File: config.mk
export PLATFORM = ihp-sg13g2
export DESIGN_NAME = dual_port_ram_cfg
export DESIGN_NICKNAME = d
export VERILOG_FILES = /design/src/rtl/dual_port_ram_cfg.sv
export SDC_FILE = /design/constraint.sdc
export NUM_CORES = 1
export LEC_CHECK = 0
export ABC_AREA = 1
export BUFFER_PORTS_ARGS = -buffer_cell sg13g2_buf_2
export CAP_MARGIN = 20
export CELL_PAD_IN_SITES_DETAIL_PLACEMENT = 1
export CELL_PAD_IN_SITES_GLOBAL_PLACEMENT = 1
export CORE_MARGIN = 24
export CORE_UTILIZATION = 52
export CTS_CLUSTER_DIAMETER = 150
export DETAILED_ROUTE_END_ITERATION = 6
export PLACE_DENSITY_LB_ADDON = 0.1
export REMOVE_ABC_BUFFERS = 1
export SLEW_MARGIN = 10
export SYNTH_ARGS = -nofsm -noshare
export SYNTH_HDL_FRONTEND = slang
export SYNTH_SLANG_ARGS = --single-unit
export TNS_END_PERCENT = 100
File: constraint.sdc
create_clock -name clk -period 3.64 [get_ports clk]
set_clock_uncertainty 0.15 [all_clocks]
set_input_delay 0.728 -clock clk [delete_from_list [all_inputs] [get_ports clk]]
set_output_delay 0.728 -clock clk [all_outputs]
set_load 0.03 [all_outputs]
File: src/rtl/dual_port_ram_cfg.sv
// True dual-port synchronous RAM with a post-reset clear sequencer, collision arbitration and counting.
// Read latency 1+OUT_REG cycles; no backpressure, an access is accepted whenever its port enable is high in READY.
// Port accesses are ignored while the clear sequencer runs (init_busy high).
module dual_port_ram_cfg #(
    parameter int DATA_W   = 9,
    parameter int ADDR_W   = 4,
    parameter int WIN_B    = 0,
    parameter int RDW_MODE = 0,
    parameter int OUT_REG  = 0,
    parameter int CNT_W    = 8
) (
    input  logic              clk,
    input  logic              rst_n,
    input  logic              en_a,
    input  logic              we_a,
    input  logic [ADDR_W-1:0] addr_a,
    input  logic [DATA_W-1:0] din_a,
    input  logic              en_b,
    input  logic              we_b,
    input  logic [ADDR_W-1:0] addr_b,
    input  logic [DATA_W-1:0] din_b,
    output logic [DATA_W-1:0] dout_a,
    output logic              dvalid_a,
    output logic [DATA_W-1:0] dout_b,
    output logic              dvalid_b,
    output logic              collision_detected,
    output logic [CNT_W-1:0]  collision_count,
    output logic              init_busy
);

    localparam int DEPTH = 2**ADDR_W;

    typedef enum logic {
        ST_INIT,
        ST_READY
    } state_t;

    state_t            state;
    state_t            state_nxt;
    logic [ADDR_W-1:0] ptr;
    logic [ADDR_W-1:0] ptr_nxt;
    logic              clr_we;

    logic [DATA_W-1:0] mem [DEPTH];

    logic              ready;
    logic              acc_a;
    logic              acc_b;
    logic              wr_a;
    logic              wr_b;
    logic              collision;
    logic              wr_a_eff;
    logic              wr_b_eff;
    logic [DATA_W-1:0] rd_a;
    logic [DATA_W-1:0] rd_b;

    logic [DATA_W-1:0] d1_a;
    logic [DATA_W-1:0] d1_b;
    logic              v1_a;
    logic              v1_b;

    // ------------------------------------------------------------------
    // Clear sequencer
    // ------------------------------------------------------------------
    always_ff @(posedge clk) begin
        if (!rst_n) begin
            state <= ST_INIT;
            ptr   <= '0;
        end else begin
            state <= state_nxt;
            ptr   <= ptr_nxt;
        end
    end

    always_comb begin
        state_nxt = state;
        ptr_nxt   = ptr;
        clr_we    = 1'b0;
        case (state)
            ST_INIT: begin
                clr_we  = 1'b1;
                ptr_nxt = ptr + 1'b1;
                if (ptr == ADDR_W'(DEPTH - 1)) begin
                    state_nxt = ST_READY;
                end
            end
            ST_READY: begin
                state_nxt = ST_READY;
            end
            default: begin
                state_nxt = ST_INIT;
                ptr_nxt   = '0;
            end
        endcase
    end

    assign ready     = (state == ST_READY);
    assign init_busy = ~ready;

    // ------------------------------------------------------------------
    // Access qualification and collision arbitration
    // ------------------------------------------------------------------
    assign acc_a     = ready & en_a;
    assign acc_b     = ready & en_b;
    assign wr_a      = acc_a & we_a;
    assign wr_b      = acc_b & we_b;
    assign collision = wr_a & wr_b & (addr_a == addr_b);

    // On a same-address collision the losing port's write is dropped.
    assign wr_a_eff  = wr_a & ~(collision & (WIN_B != 0));
    assign wr_b_eff  = wr_b & ~(collision & (WIN_B == 0));

    always_ff @(posedge clk) begin
        if (rst_n) begin
            if (clr_we) begin
                mem[ptr] <= '0;
            end else begin
                if (wr_a_eff) begin
                    mem[addr_a] <= din_a;
                end
                if (wr_b_eff) begin
                    mem[addr_b] <= din_b;
                end
            end
        end
    end

    // Write-first forwards whatever actually lands in the array this cycle.
    always_comb begin
        rd_a = mem[addr_a];
        rd_b = mem[addr_b];
        if (RDW_MODE != 0) begin
            if (wr_b_eff && (addr_b == addr_a)) begin
                rd_a = din_b;
            end else if (wr_a_eff) begin
                rd_a = din_a;
            end
            if (wr_a_eff && (addr_a == addr_b)) begin
                rd_b = din_a;
            end else if (wr_b_eff) begin
                rd_b = din_b;
            end
        end
    end

    // ------------------------------------------------------------------
    // Read pipeline
    // ------------------------------------------------------------------
    always_ff @(posedge clk) begin
        if (!rst_n) begin
            d1_a <= '0;
            d1_b <= '0;
            v1_a <= 1'b0;
            v1_b <= 1'b0;
        end else begin
            v1_a <= acc_a;
            v1_b <= acc_b;
            if (acc_a) begin
                d1_a <= rd_a;
            end
            if (acc_b) begin
                d1_b <= rd_b;
            end
        end
    end

    generate
        if (OUT_REG != 0) begin : g_out_reg
            logic [DATA_W-1:0] d2_a;
            logic [DATA_W-1:0] d2_b;
            logic              v2_a;
            logic              v2_b;

            always_ff @(posedge clk) begin
                if (!rst_n) begin
                    d2_a <= '0;
                    d2_b <= '0;
                    v2_a <= 1'b0;
                    v2_b <= 1'b0;
                end else begin
                    v2_a <= v1_a;
                    v2_b <= v1_b;
                    if (v1_a) begin
                        d2_a <= d1_a;
                    end
                    if (v1_b) begin
                        d2_b <= d1_b;
                    end
                end
            end

            assign dout_a   = d2_a;
            assign dout_b   = d2_b;
            assign dvalid_a = v2_a;
            assign dvalid_b = v2_b;
        end else begin : g_no_out_reg
            assign dout_a   = d1_a;
            assign dout_b   = d1_b;
            assign dvalid_a = v1_a;
            assign dvalid_b = v1_b;
        end
    endgenerate

    // ------------------------------------------------------------------
    // Collision reporting; counter sticks at all-ones
    // ------------------------------------------------------------------
    always_ff @(posedge clk) begin
        if (!rst_n) begin
            collision_detected <= 1'b0;
            collision_count    <= '0;
        end else begin
            collision_detected <= collision;
            if (collision && (collision_count != {CNT_W{1'b1}})) begin
                collision_count <= collision_count + 1'b1;
            end
        end
    end

endmodule
Yosys cells after proc, flatten, opt, wreduce, memory -nomap -nowiden
Memories as Yosys holds them, arrays and structs flattened. A register that Yosys moved wholly into a read port is not among the register bits.
Cells that the tools add are included.
{ "totals": {"wordCells": 41, "ram_bits": 144, "regBits": 16, "output_inout_bits": 30, "memories": 1, "input_bits": 32} }
{ "op_classes": {"bitwise_logic": 9, "n_eq_ne": 3, "n_reduce_logical": 4, "add_sub_neg": 2, "muxes": 16} }
{ "memory_table": {"columns": ["memory", "depth", "width", "rd", "rd_ports_with_merged_regs", "wr", "line_no", "source"], "rows": [
  ["mem", 16, 9, 2, 2, 2, "44", "logic [DATA_W-1:0] mem [DEPTH];"]
]} }
{ "op_table": {"columns": ["operator", "count"], "rows": [
  ["$mux W1", 13],
  ["$mux W9", 1],
  ["$reduce_or A9 Y1", 1],
  ["$add A8 B1 Y8 const B", 1],
  ["$ne A8 B8 Y1 const B", 1],
  ["$and A1 B1 Y1", 7],
  ["$add A4 B1 Y4 const B", 1],
  ["$eq A4 B4 Y1", 1],
  ["$eq A4 B4 Y1 const B", 1],
  ["$mux W4", 1],
  ["$logic_not A1 Y1", 2],
  ["$not A1 Y1", 2],
  ["$pmux W1 S2", 1],
  ["$logic_and A1 B1 Y1", 1]
]} }

Depth between registers and ports, before layout
Gate-level depths: netlist of the first run.
{ "logic_depth": {"depth_word": 10, "mapped_depth": 13, "mapped_depth_nobuf": 12} }

Worst setup path before layout of the first run
OpenSTA, ideal clock, no wires.
{ "synth_path": {"kind": "input port to flip-flop", "from": "input en_a", "to": "memory mem[5][3]", "setup_time_ns": 0.117, "n_path_buf": 3, "cell_stages": 13, "required_time_ns": 3.373, "path_slack_ns": 1.718, "arrival_ns": 1.655, "cell_sequence": "nand2_2 > nor2b_2 > nand2_2 > nor2_2 > nand2_2 > buf_4 > nand4_1 > buf_4 > nand2_2 > buf_4 > inv_8 > nand2_1 > nand2_1"} }
{ "synth_rtl": {"columns": ["element", "line_no", "source"], "rows": [
  ["start: declaration", "14", "input logic en_a,"],
  ["end: declaration", "44", null]
]} }

==> flow_metrics.tcl, run 1 <==
set metrics [dict create \
    crit_buf_inv 5 \
    hold_buffers 0 \
    drtAntennaViolNets 0 \
    end_kind "register" \
    power_density_nw_per_um2 194.3 \
    power_uw 5051 \
    status "complete, but fails checks" \
    period_minus_slack_ps 2519 \
    drv_cap 0 \
    max_freq_mhz 397.0 \
    grt_max_degree 17 \
    min_to "mem[0][1]" \
    start_util_pct 52.96 \
    grtUsageTotal_pct 15.41 \
    critPathSlowestCell "nor2_1" \
    overflow 0 \
    numCtsBuffers 49 \
    ys_ff_latch 178 \
    row_count 54 \
    rrSetupSlack_ps 1330 \
    cp.depth 10 \
    root_buffer "buf_8" \
    synth_cells 1782 \
    worstSkewPairLatency_ps 390 \
    detail_route.wl_per_cell_um 36.20 \
    min_path_cells 2 \
    synth_warnings 1 \
    tritoncts "done" \
    p_leak_uw 0.8810 \
    nFillCells 3186 \
    drc 0 \
    die_y_um 255.6 \
    ys_seq_area_share_pct 38.91 \
    taps 0 \
    cts_buffer_depth 3 \
    reg2reg_to "mem[7][3]" \
    die_w_um 255.6 \
    crit_top_cell "buf_1" \
    cts_htree_levels 5 \
    multi_input_area_sq_um 11620 \
    drv_fanout 1 \
    syn_to_final_growth_pct 15.97 \
    cp_top_family "buffers and inverters" \
    wirelength_um 77460 \
    antenna_found_initial 0 \
    final_nets 2160 \
    core_area_sq_um 42330 \
    hold_ws_ps 165.1 \
    gp_congestion 0.5728 \
    failed_checks "max-fanout violations" \
    synth_area_per_cell_sq_um 12.58 \
    placed_area_sq_um 24410 \
    n_antenna_cell 0 \
    dr.pass1.iters 5 \
    max_stage_delay_ps 410 \
    synth_flop_cell "dfrbpq_1" \
    worst_slew_pin_slew_ps 505.3 \
    rsz0062_at_grt "no" \
    viasPerCell 6.840 \
    hpwl_um 59420 \
    drt_iter0_drc 1590 \
    port_buffers 61 \
    grt_pass1_vias 14110 \
    start_kind "primary input" \
    holdCritPathClass "reg -> reg" \
    path_class "in -> reg" \
    post_cts_resized 0 \
    finalSetupViolCount 0 \
    worst_r2r_path_depth 12 \
    yosysUniqueCellTypes 29 \
    final_area_sq_um 25990 \
    hold_viol 0 \
    clock-sinks 178 \
    reg2reg_from "ready" \
    syn_area_sq_um 22420 \
    via_count 14640 \
    slew_headroom_pct 79.85 \
    pin_count 62 \
    fin_crit_sh_pct 69.20 \
    crit_fanout 8 \
    vdd_drop_max_v 0.006953 \
    critPathRequiredTime_ps 3740 \
    grt_pass1_wl_um 112200 \
    cts_setup_buffers 0 \
    regArea_sq_um 8720 \
    arrival_ps 2620 \
    hp-start "mem[0][1]" \
    die_area_sq_um 65340 \
    drive_gt1_share_pct 7.664 \
    path_clk_slew_ps 30 \
    worstPathCellList "buf_2 -> nor2_1 -> buf_1 -> buf_1 -> buf_1 -> buf_1 -> a22oi_1 -> a21oi_1 -> nor3_1 -> a21oi_1" \
    finalMaxSlewViolations 0 \
]
power by group:
part,switching (uW),total (uW),internal [uW]
clock network,740,2060,1320
logic,243,313,69.7
registers,11.4,2680,2670
layout make-up:
class / instances / area share (%)
tie cells: 178 / 4.970
clock buffers: 49 / 5.786
inverters: 101 / 2.583
repair buffers: 272 / 8.125
clock inverters: 14 / 0.2932
flip-flops and latches: 178 / 33.55
multi-input cells: 1348 / 44.70
cell usage in the layout, fill, tap and decap left out, types with 3 or more instances in the layout:
cell	n
nand2_1	644
buf_1	207
dfrbpq_1	178
tiehi	178
nand4_1	156
nand3_1	130
a21oi_1	123
inv_1	94
a22oi_1	76
o21ai_1	74
buf_2	63
nand2b_1	40
buf_8	34
nor2_1	20
nand2_2	18
buf_16	16
a21o_1	15
inv_4	14
nor3_1	13
and2_1	10
nor2_2	9
nor2b_1	6
xnor2_1	5
xor2_1	5
inv_2	4
inv_8	3
worst max-delay path by stage:
stage,slack [ps],end,start
3_3_place_gp,970,dout_b[5],addr_b[0]
4_1_cts,1280,mem[15][4],en_a
5_1_grt,1080,dout_b[5],addr_b[0]
6_report,1120,dout_b[5],addr_b[0]
3_5_place_dp,910,dout_b[5],addr_b[0]
2_1_floorplan,-620,mem[0][1],en_b
routing by layer:
| layer | wire length (um) | share of wire [%] | up-vias | global-route usage (%) |
|---|---|---|---|---|
| Metal2 | 34940 | 45 | 6929 | 36.92 |
| Metal5 | 689 | 0.89 | - | 0.2488 |
| Metal1 | - | - | 6673 | - |
| Metal3 | 34250 | 44 | 990 | 24.41 |
| Metal4 | 7580 | 9.8 | 46 | 1.462 |
sequential cells by signal, summed over array words and instances, names as in the netlist, 4 cells and up:
| signal | flops |
|---|---|
| mem | 144 |
| dout_a | 9 |
| dout_b | 9 |
| collision_count | 8 |
| ptr | 4 |
synth_stat cells, types with 16 or more instances:
cell type    n  area share, %
buf_4       16            1.0
nand2_2     18           0.87
buf_1       96            3.1
dfrbpq_1   178             39
a21oi_1    123            5.0
buf_2       36            1.5
inv_1       80            1.9
nand4_1    156            7.6
o21ai_1     74            3.0
nand2_1    644             21
nor2_1      20           0.65
a22oi_1     76            3.7
nand3_1    130            5.3
nand2b_1    40            1.6
cell families after synthesis:
kind of cell / Yosys count / share of synthesized area (%)
AND/OR/NAND/NOR: 1049 / 38.62
buffers and inverters: 255 / 9.229
XOR/XNOR: 10 / 0.6476
AO/OA/AOI/OAI: 289 / 12.57
flip-flops: 178 / 38.91
other: 1 / 0.03238
tightest hold or removal path: cells and delay by family (launching register included):
family,cells,cell delay [ps]
and+or+nand+nor,2,90
DFF,1,190
metrics by stage:
step | TNS, ps | util [%] | worst slack (ps) | cells
4_1_cts | 0 | 61.42 | 1279 | 2140
3_5_place_dp | 0 | 57.68 | 911.2 | 2077
6_report | 0 | 61.42 | 1121 | 2140
5_1_grt | 0 | 61.42 | 1082 | 2140
2_1_floorplan | -83870 | - | -620.4 | 1805
3_3_place_gp | 0 | 57.68 | 966.6 | 2077
No activity file was read; power rests on OpenSTA's default activity.
==> inputs of run 2 (changes only) <==
--- a/config.mk
+++ b/config.mk
@@ -11,7 +11,7 @@
 export CELL_PAD_IN_SITES_DETAIL_PLACEMENT = 1
 export CELL_PAD_IN_SITES_GLOBAL_PLACEMENT = 1
 export CORE_MARGIN = 24
-export CORE_UTILIZATION = 52
+export CORE_UTILIZATION = 43
 export CTS_CLUSTER_DIAMETER = 150
 export DETAILED_ROUTE_END_ITERATION = 6
 export PLACE_DENSITY_LB_ADDON = 0.1
==> constraint.sdc (replaced) <==
create_clock -name clk -period 2.1 [get_ports clk]
set_clock_uncertainty 0.15 [all_clocks]
set_input_delay 0.42 -clock clk [delete_from_list [all_inputs] [get_ports clk]]
set_output_delay 0.42 -clock clk [all_outputs]
set_load 0.03 [all_outputs]
==> flow_metrics.tcl, run 2 (same netlist as run 1, synthesis figures left out) <==
set metrics [dict create \
    tns_ps 0 \
    max_freq_mhz 520.8 \
    pin_count 62 \
    path_clk_slew_ps 30 \
    final_area_sq_um 26990 \
    n_antenna_cell 0 \
    core_area_sq_um 50850 \
    hpwl_um 63910 \
    rsz0062_at_grt "no" \
    cts_setup_buffers 0 \
    clkPwrFrac_pct 40.3 \
    max_stage_delay_ps 220 \
    drc 0 \
    die_w_um 276.3 \
    holdCritPathClass "in -> reg" \
    dp_slack_ps -22.09 \
    cp.depth 13 \
    clock-sinks 178 \
    arrival_ps 2020 \
    finalSetupViolCount 0 \
    dr_wl_metal4_um 5609 \
    setup_ws_ps 180.0 \
    die_y_um 276.3 \
    grt_pass1_vias 14440 \
    final_cell_mix "644 x nand2_1, 223 x buf_1, 178 x dfrbpq_1, 178 x tiehi, 156 x nand4_1" \
    largest_reg_flops 144 \
    gp_congestion 0.5451 \
    failed_checks "max-fanout violations" \
    placed_area_sq_um 25410 \
    min_path_cells 3 \
    drt_iter0_drc 1108 \
    worstPathCellList "nand2_2 -> nor2b_2 -> nand2_2 -> nor2_2 -> nand2_2 -> buf_2 -> nand4_1 -> buf_1 -> buf_1 -> nand2_1 -> nand2_1 -> nand2_1 -> nand2_1" \
    critPathSlowestCell "dfrbpq_1" \
    period_minus_slack_ps 1920 \
    viasPerCell 6.515 \
    detail_route.wl_per_cell_um 35.98 \
    path_class "reg -> reg" \
    internal_power_uw 7061 \
    seq_power_share_pct 53.1 \
    metal3_length_um 38030 \
    die_area_sq_um 76350 \
    root_buffer "buf_8" \
    crit_top_cell "nand2_1" \
    critPathRequiredTime_ps 2200 \
    taps 0 \
    pwr-share-comb_pct 6.7 \
    vdd_drop_max_v 0.009747 \
    switchingPower_uw 1688 \
    power_density_nw_per_um2 324.2 \
    status "complete, but fails checks" \
    drv_cap 0 \
    final_common_cell "nand2_1" \
    end_kind "register" \
    antenna_found_initial 0 \
    grt_pass1_wl_um 115400 \
    worst_r2r_path_depth 13 \
    finalMaxSlewViolations 0 \
    hold_viol 0 \
    tritoncts "done" \
    grt_max_degree 17 \
    overflow 0 \
    grtUsageTotal_pct 13.58 \
    crit_fanout 8 \
    worst_slew_pin_slew_ps 400.7 \
    drtAntennaViolNets 0 \
    cts_htree_levels 5 \
    start_kind "register" \
    worstSkewPairLatency_ps 380 \
    wl_metal2_um 36100 \
    crit_buf_inv 3 \
    row_count 59 \
    slew_headroom_pct 84.02 \
    start_util_pct 44.08 \
    post_cts_resized 0 \
    via_count 14470 \
    cp_top_family "simple AND/OR/NAND/NOR gates" \
    wirelength_um 79920 \
    final_util_pct 53.08 \
    drv_fanout 1 \
    fin_crit_sh_pct 91.43 \
    dr.pass1.iters 5 \
    dp_cells 2158 \
    numCtsBuffers 49 \
    syn_to_final_growth_pct 20.41 \
    regMostFlops "mem" \
    p_leak_uw 1.380 \
    hold_buffers 0 \
    cts_buffer_depth 3 \
    final_nets 2241 \
    swShare_pct 19.29 \
    port_buffers 61 \
    instances_no_fill 2221 \
    drive_gt1_share_pct 10.31 \
]
## run 2: changes by cell type in the layout (fill, tap and decap cells not counted), sizes merged
cell  change
buf      +81
## run 2: per-stage QoR
stage / hold WS (ps) / total power [uW]
floorplan: 128.5 / 4928
global placement: 147.1 / 5230
detailed placement: 150.6 / 5240
CTS: 49.06 / 8728
global route: 49.05 / 8960
finish: 83.05 / 8750
## run 2: per-layer routing
layer | track usage (%) | up-vias | part of all wire (%)
Metal1 | - | 6830 | -
Metal2 | 31.46 | 6888 | 45
Metal3 | 23.12 | 729 | 48
Metal4 | 0.5546 | 22 | 7.0
Metal5 | 0 | - | 0.21
## run 2: layout make-up
| type | count | area, sq um |
|---|---|---|
| Fill cell | 3813 | 23860 |
| Timing Repair Buffer | 353 | 3106 |
| Clock buffer | 49 | 1504 |
| Multi-Input combinational cell | 1348 | 11620 |
| Tie cell | 178 | 1292 |
| Sequential cell | 178 | 8720 |
| Clock inverter | 14 | 76.20 |
| Inverter | 101 | 671.3 |
## run 2: path summary, 6_finish.rpt
| kind | startpoint | endpoint | slack [ps] |
|---|---|---|---|
| worst max-delay path | ready | mem[10][4] | 180 |
| worst max register to register | ready | mem[10][4] | 180 |
| worst min register to register | collision_count[7] | collision_count[7] | 160 |
| worst min-delay path | en_a | dvalid_a | 80 |
## run 2: power groups by stage
| stage | logic, uW | registers, uW | clock network (uW) |
|---|---|---|---|
| final | 585 | 4640 | 3520 |
| after floorplan | 251 | 4680 | 0 |
| after global placement | 545 | 4680 | 0 |
| after CTS | 558 | 4640 | 3530 |
| after detailed placement | 555 | 4690 | 0 |
| after global routing | 628 | 4640 | 3690 |
## run 2: worst register-to-register path, stage delays in order (launching register included)
cell      delay, ps
dfrbpq_1        220
nand2_2          90
nor2b_2         150
nand2_2         100
nor2_2           80
nand2_2         150
buf_2           170
nand4_1          80
buf_1           110
buf_1           170
nand2_1          90
nand2_1          60
nand2_1         110
nand2_1          60
==> inputs of run 3 (changes only) <==
==> constraint.sdc (replaced) <==
create_clock -name clk -period 1.5 [get_ports clk]
set_clock_uncertainty 0.15 [all_clocks]
set_input_delay 0.375 -clock clk [delete_from_list [all_inputs] [get_ports clk]]
set_output_delay 0.375 -clock clk [all_outputs]
set_load 0.03 [all_outputs]
==> flow_metrics.tcl, run 3 (same netlist as run 1, synthesis figures left out) <==
set metrics [dict create \
    hp-start "mem[6][4]" \
    p_leak_uw 1.067 \
    port_buffers 61 \
    start_util_pct 44.08 \
    final_common_cell "nand2_1" \
    numCtsBuffers 49 \
    antenna_found_initial 0 \
    grtUsageTotal_pct 15.20 \
    overflow 0 \
    internal_power_uw 10060 \
    n_antenna_cell 0 \
    syn_to_final_growth_pct 47.52 \
    taps 0 \
    switchingPower_uw 2660 \
    final_nets 2503 \
    period_minus_slack_ps 1849 \
    failed_checks "max-fanout violations, negative setup slack" \
    vdd_drop_max_v 0.01151 \
    dr_wl_metal4_um 13610 \
    wl_metal2_um 44010 \
    pin_count 62 \
    arrival_ps 1970 \
    clock-sinks 178 \
    placed_area_sq_um 28090 \
    critPathRequiredTime_ps 1620 \
    hold_viol 0 \
    pwr-share-comb_pct 8.9 \
    final_util_pct 65.03 \
    rrSetupSlack_ps -350 \
    path_clk_slew_ps 40 \
    viasPerCell 6.945 \
    hold_buffers 0 \
    path_class "reg -> reg" \
    worstSkewPairLatency_ps 390 \
    finalMaxSlewViolations 0 \
    slew_headroom_pct 86.41 \
    worst_slew_pin_slew_ps 340.8 \
    drv_fanout 1 \
    worst_r2r_path_depth 17 \
    holdCritPathClass "reg -> reg" \
    tritoncts "done" \
    swShare_pct 20.91 \
    highest_layer "Metal5" \
    drc 0 \
    core_area_sq_um 50850 \
    final_area_sq_um 33070 \
    start_kind "register" \
    max_freq_mhz 540.9 \
    drive_gt1_share_pct 31.70 \
    row_count 59 \
    power_density_nw_per_um2 384.8 \
    metal3_length_um 41940 \
    grt_pass1_vias 15660 \
    final_cell_mix "346 x nand2_1, 316 x nand2_2, 241 x buf_1, 178 x tiehi, 177 x dfrbpq_1" \
    wirelength_um 100600 \
    dr.pass1.iters 5 \
    setup_ws_ps -348.7 \
    cts_htree_levels 5 \
    die_area_sq_um 76350 \
    die_y_um 276.3 \
    hpwl_um 66690 \
    via_count 17240 \
    rsz0062_at_grt "yes" \
    die_w_um 276.3 \
    gp_congestion 0.5583 \
    grt_max_degree 17 \
    regMostFlops "mem" \
    power_uw 12720 \
    drv_cap 0 \
    largest_reg_flops 144 \
    min_path_cells 2 \
    min_to "mem[6][4]" \
    clkPwrFrac_pct 40.0 \
    grt_pass1_wl_um 129000 \
    tns_ps -40240 \
    detail_route.wl_per_cell_um 40.50 \
    drt_iter0_drc 1885 \
    reg2reg_to "mem[3][2]" \
    cts_buffer_depth 3 \
    hold_ws_ps 153.4 \
    seq_power_share_pct 51.1 \
    finalSetupViolCount 155 \
    fin_crit_sh_pct 123.2 \
    drtAntennaViolNets 0 \
    status "complete, but fails checks" \
    root_buffer "buf_8" \
    reg2reg_from "ready" \
    end_kind "register" \
    crit_fanout 5 \
]
-- run 3: cell types whose count changed in the layout (fill, tap and decap cells not counted), sizes merged --
cell / delta
buf: +262
-- run 3: through the flow --
step / std cells / worst slack, ps
2_1_floorplan: 1805 / -2407
3_3_place_gp: 2325 / -423.9
3_5_place_dp: 2326 / -479.3
4_1_cts: 2453 / -129.5
5_1_grt: 2483 / -400.7
6_report: 2483 / -348.7
-- run 3: what timing repair did --
action | in CTS | in global routing
setup endpoints to repair | 151 | 164
setup buffers | 70 | 43
pin swaps | 102 | 77
gates resized for setup | 287 | 203
-- run 3: worst max path at each step --
| stage | cells past startpoint | endpoint | start |
|---|---|---|---|
| 3_3_place_gp | 15 | mem[9][5] | en_a |
| 4_1_cts | 13 | mem[2][8] | ready |
| 5_1_grt | 14 | mem[2][5] | ready |
| 3_5_place_dp | 15 | mem[3][0] | en_a |
| 2_1_floorplan | 8 | mem[0][1] | en_b |
| 6_report | 17 | mem[3][2] | ready |
-- run 3: cell type report --
| cell class | count | area, sq um |
|---|---|---|
| repair buffers | 615 | 7904 |
| clock buffers | 49 | 1504 |
| fillers | 3579 | 17780 |
| inverters | 101 | 821.9 |
| clock inverters | 14 | 76.20 |
| flip-flops and latches | 178 | 8722 |
| multi-input cells | 1348 | 12750 |
| tie cells | 178 | 1292 |
-- run 3: power groups by stage --
stage | Sequential [uW] | Clock, uW | Combinational, uW
6_report | 6500 | 5080 | 1140
5_1_grt | 6500 | 5260 | 1190
4_1_cts | 6500 | 4970 | 983
3_5_place_dp | 6560 | 0 | 933
3_3_place_gp | 6560 | 0 | 908
2_1_floorplan | 6550 | 0 | 351
-- run 3: layer usage --
metal,track usage (%),vias to the layer above
Metal5,0.09885,-
Metal4,2.033,84
Metal3,24.25,1549
Metal2,35.78,8246
Metal1,-,7365
-- run 3: worst max-delay path: stages, from the launching register on --
cell      delay [ps]
dfrbpq_2         200
nand2_2           60
nor2b_2           90
buf_8            110
buf_8             70
nand3_1          160
buf_1            130
nand3_1           70
buf_1            100
nor2_2            40
buf_8            100
buf_8             80
nand2_2           40
nand2_2           80
buf_1             90
buf_2             80
nand2_2           30
nand2_1           40
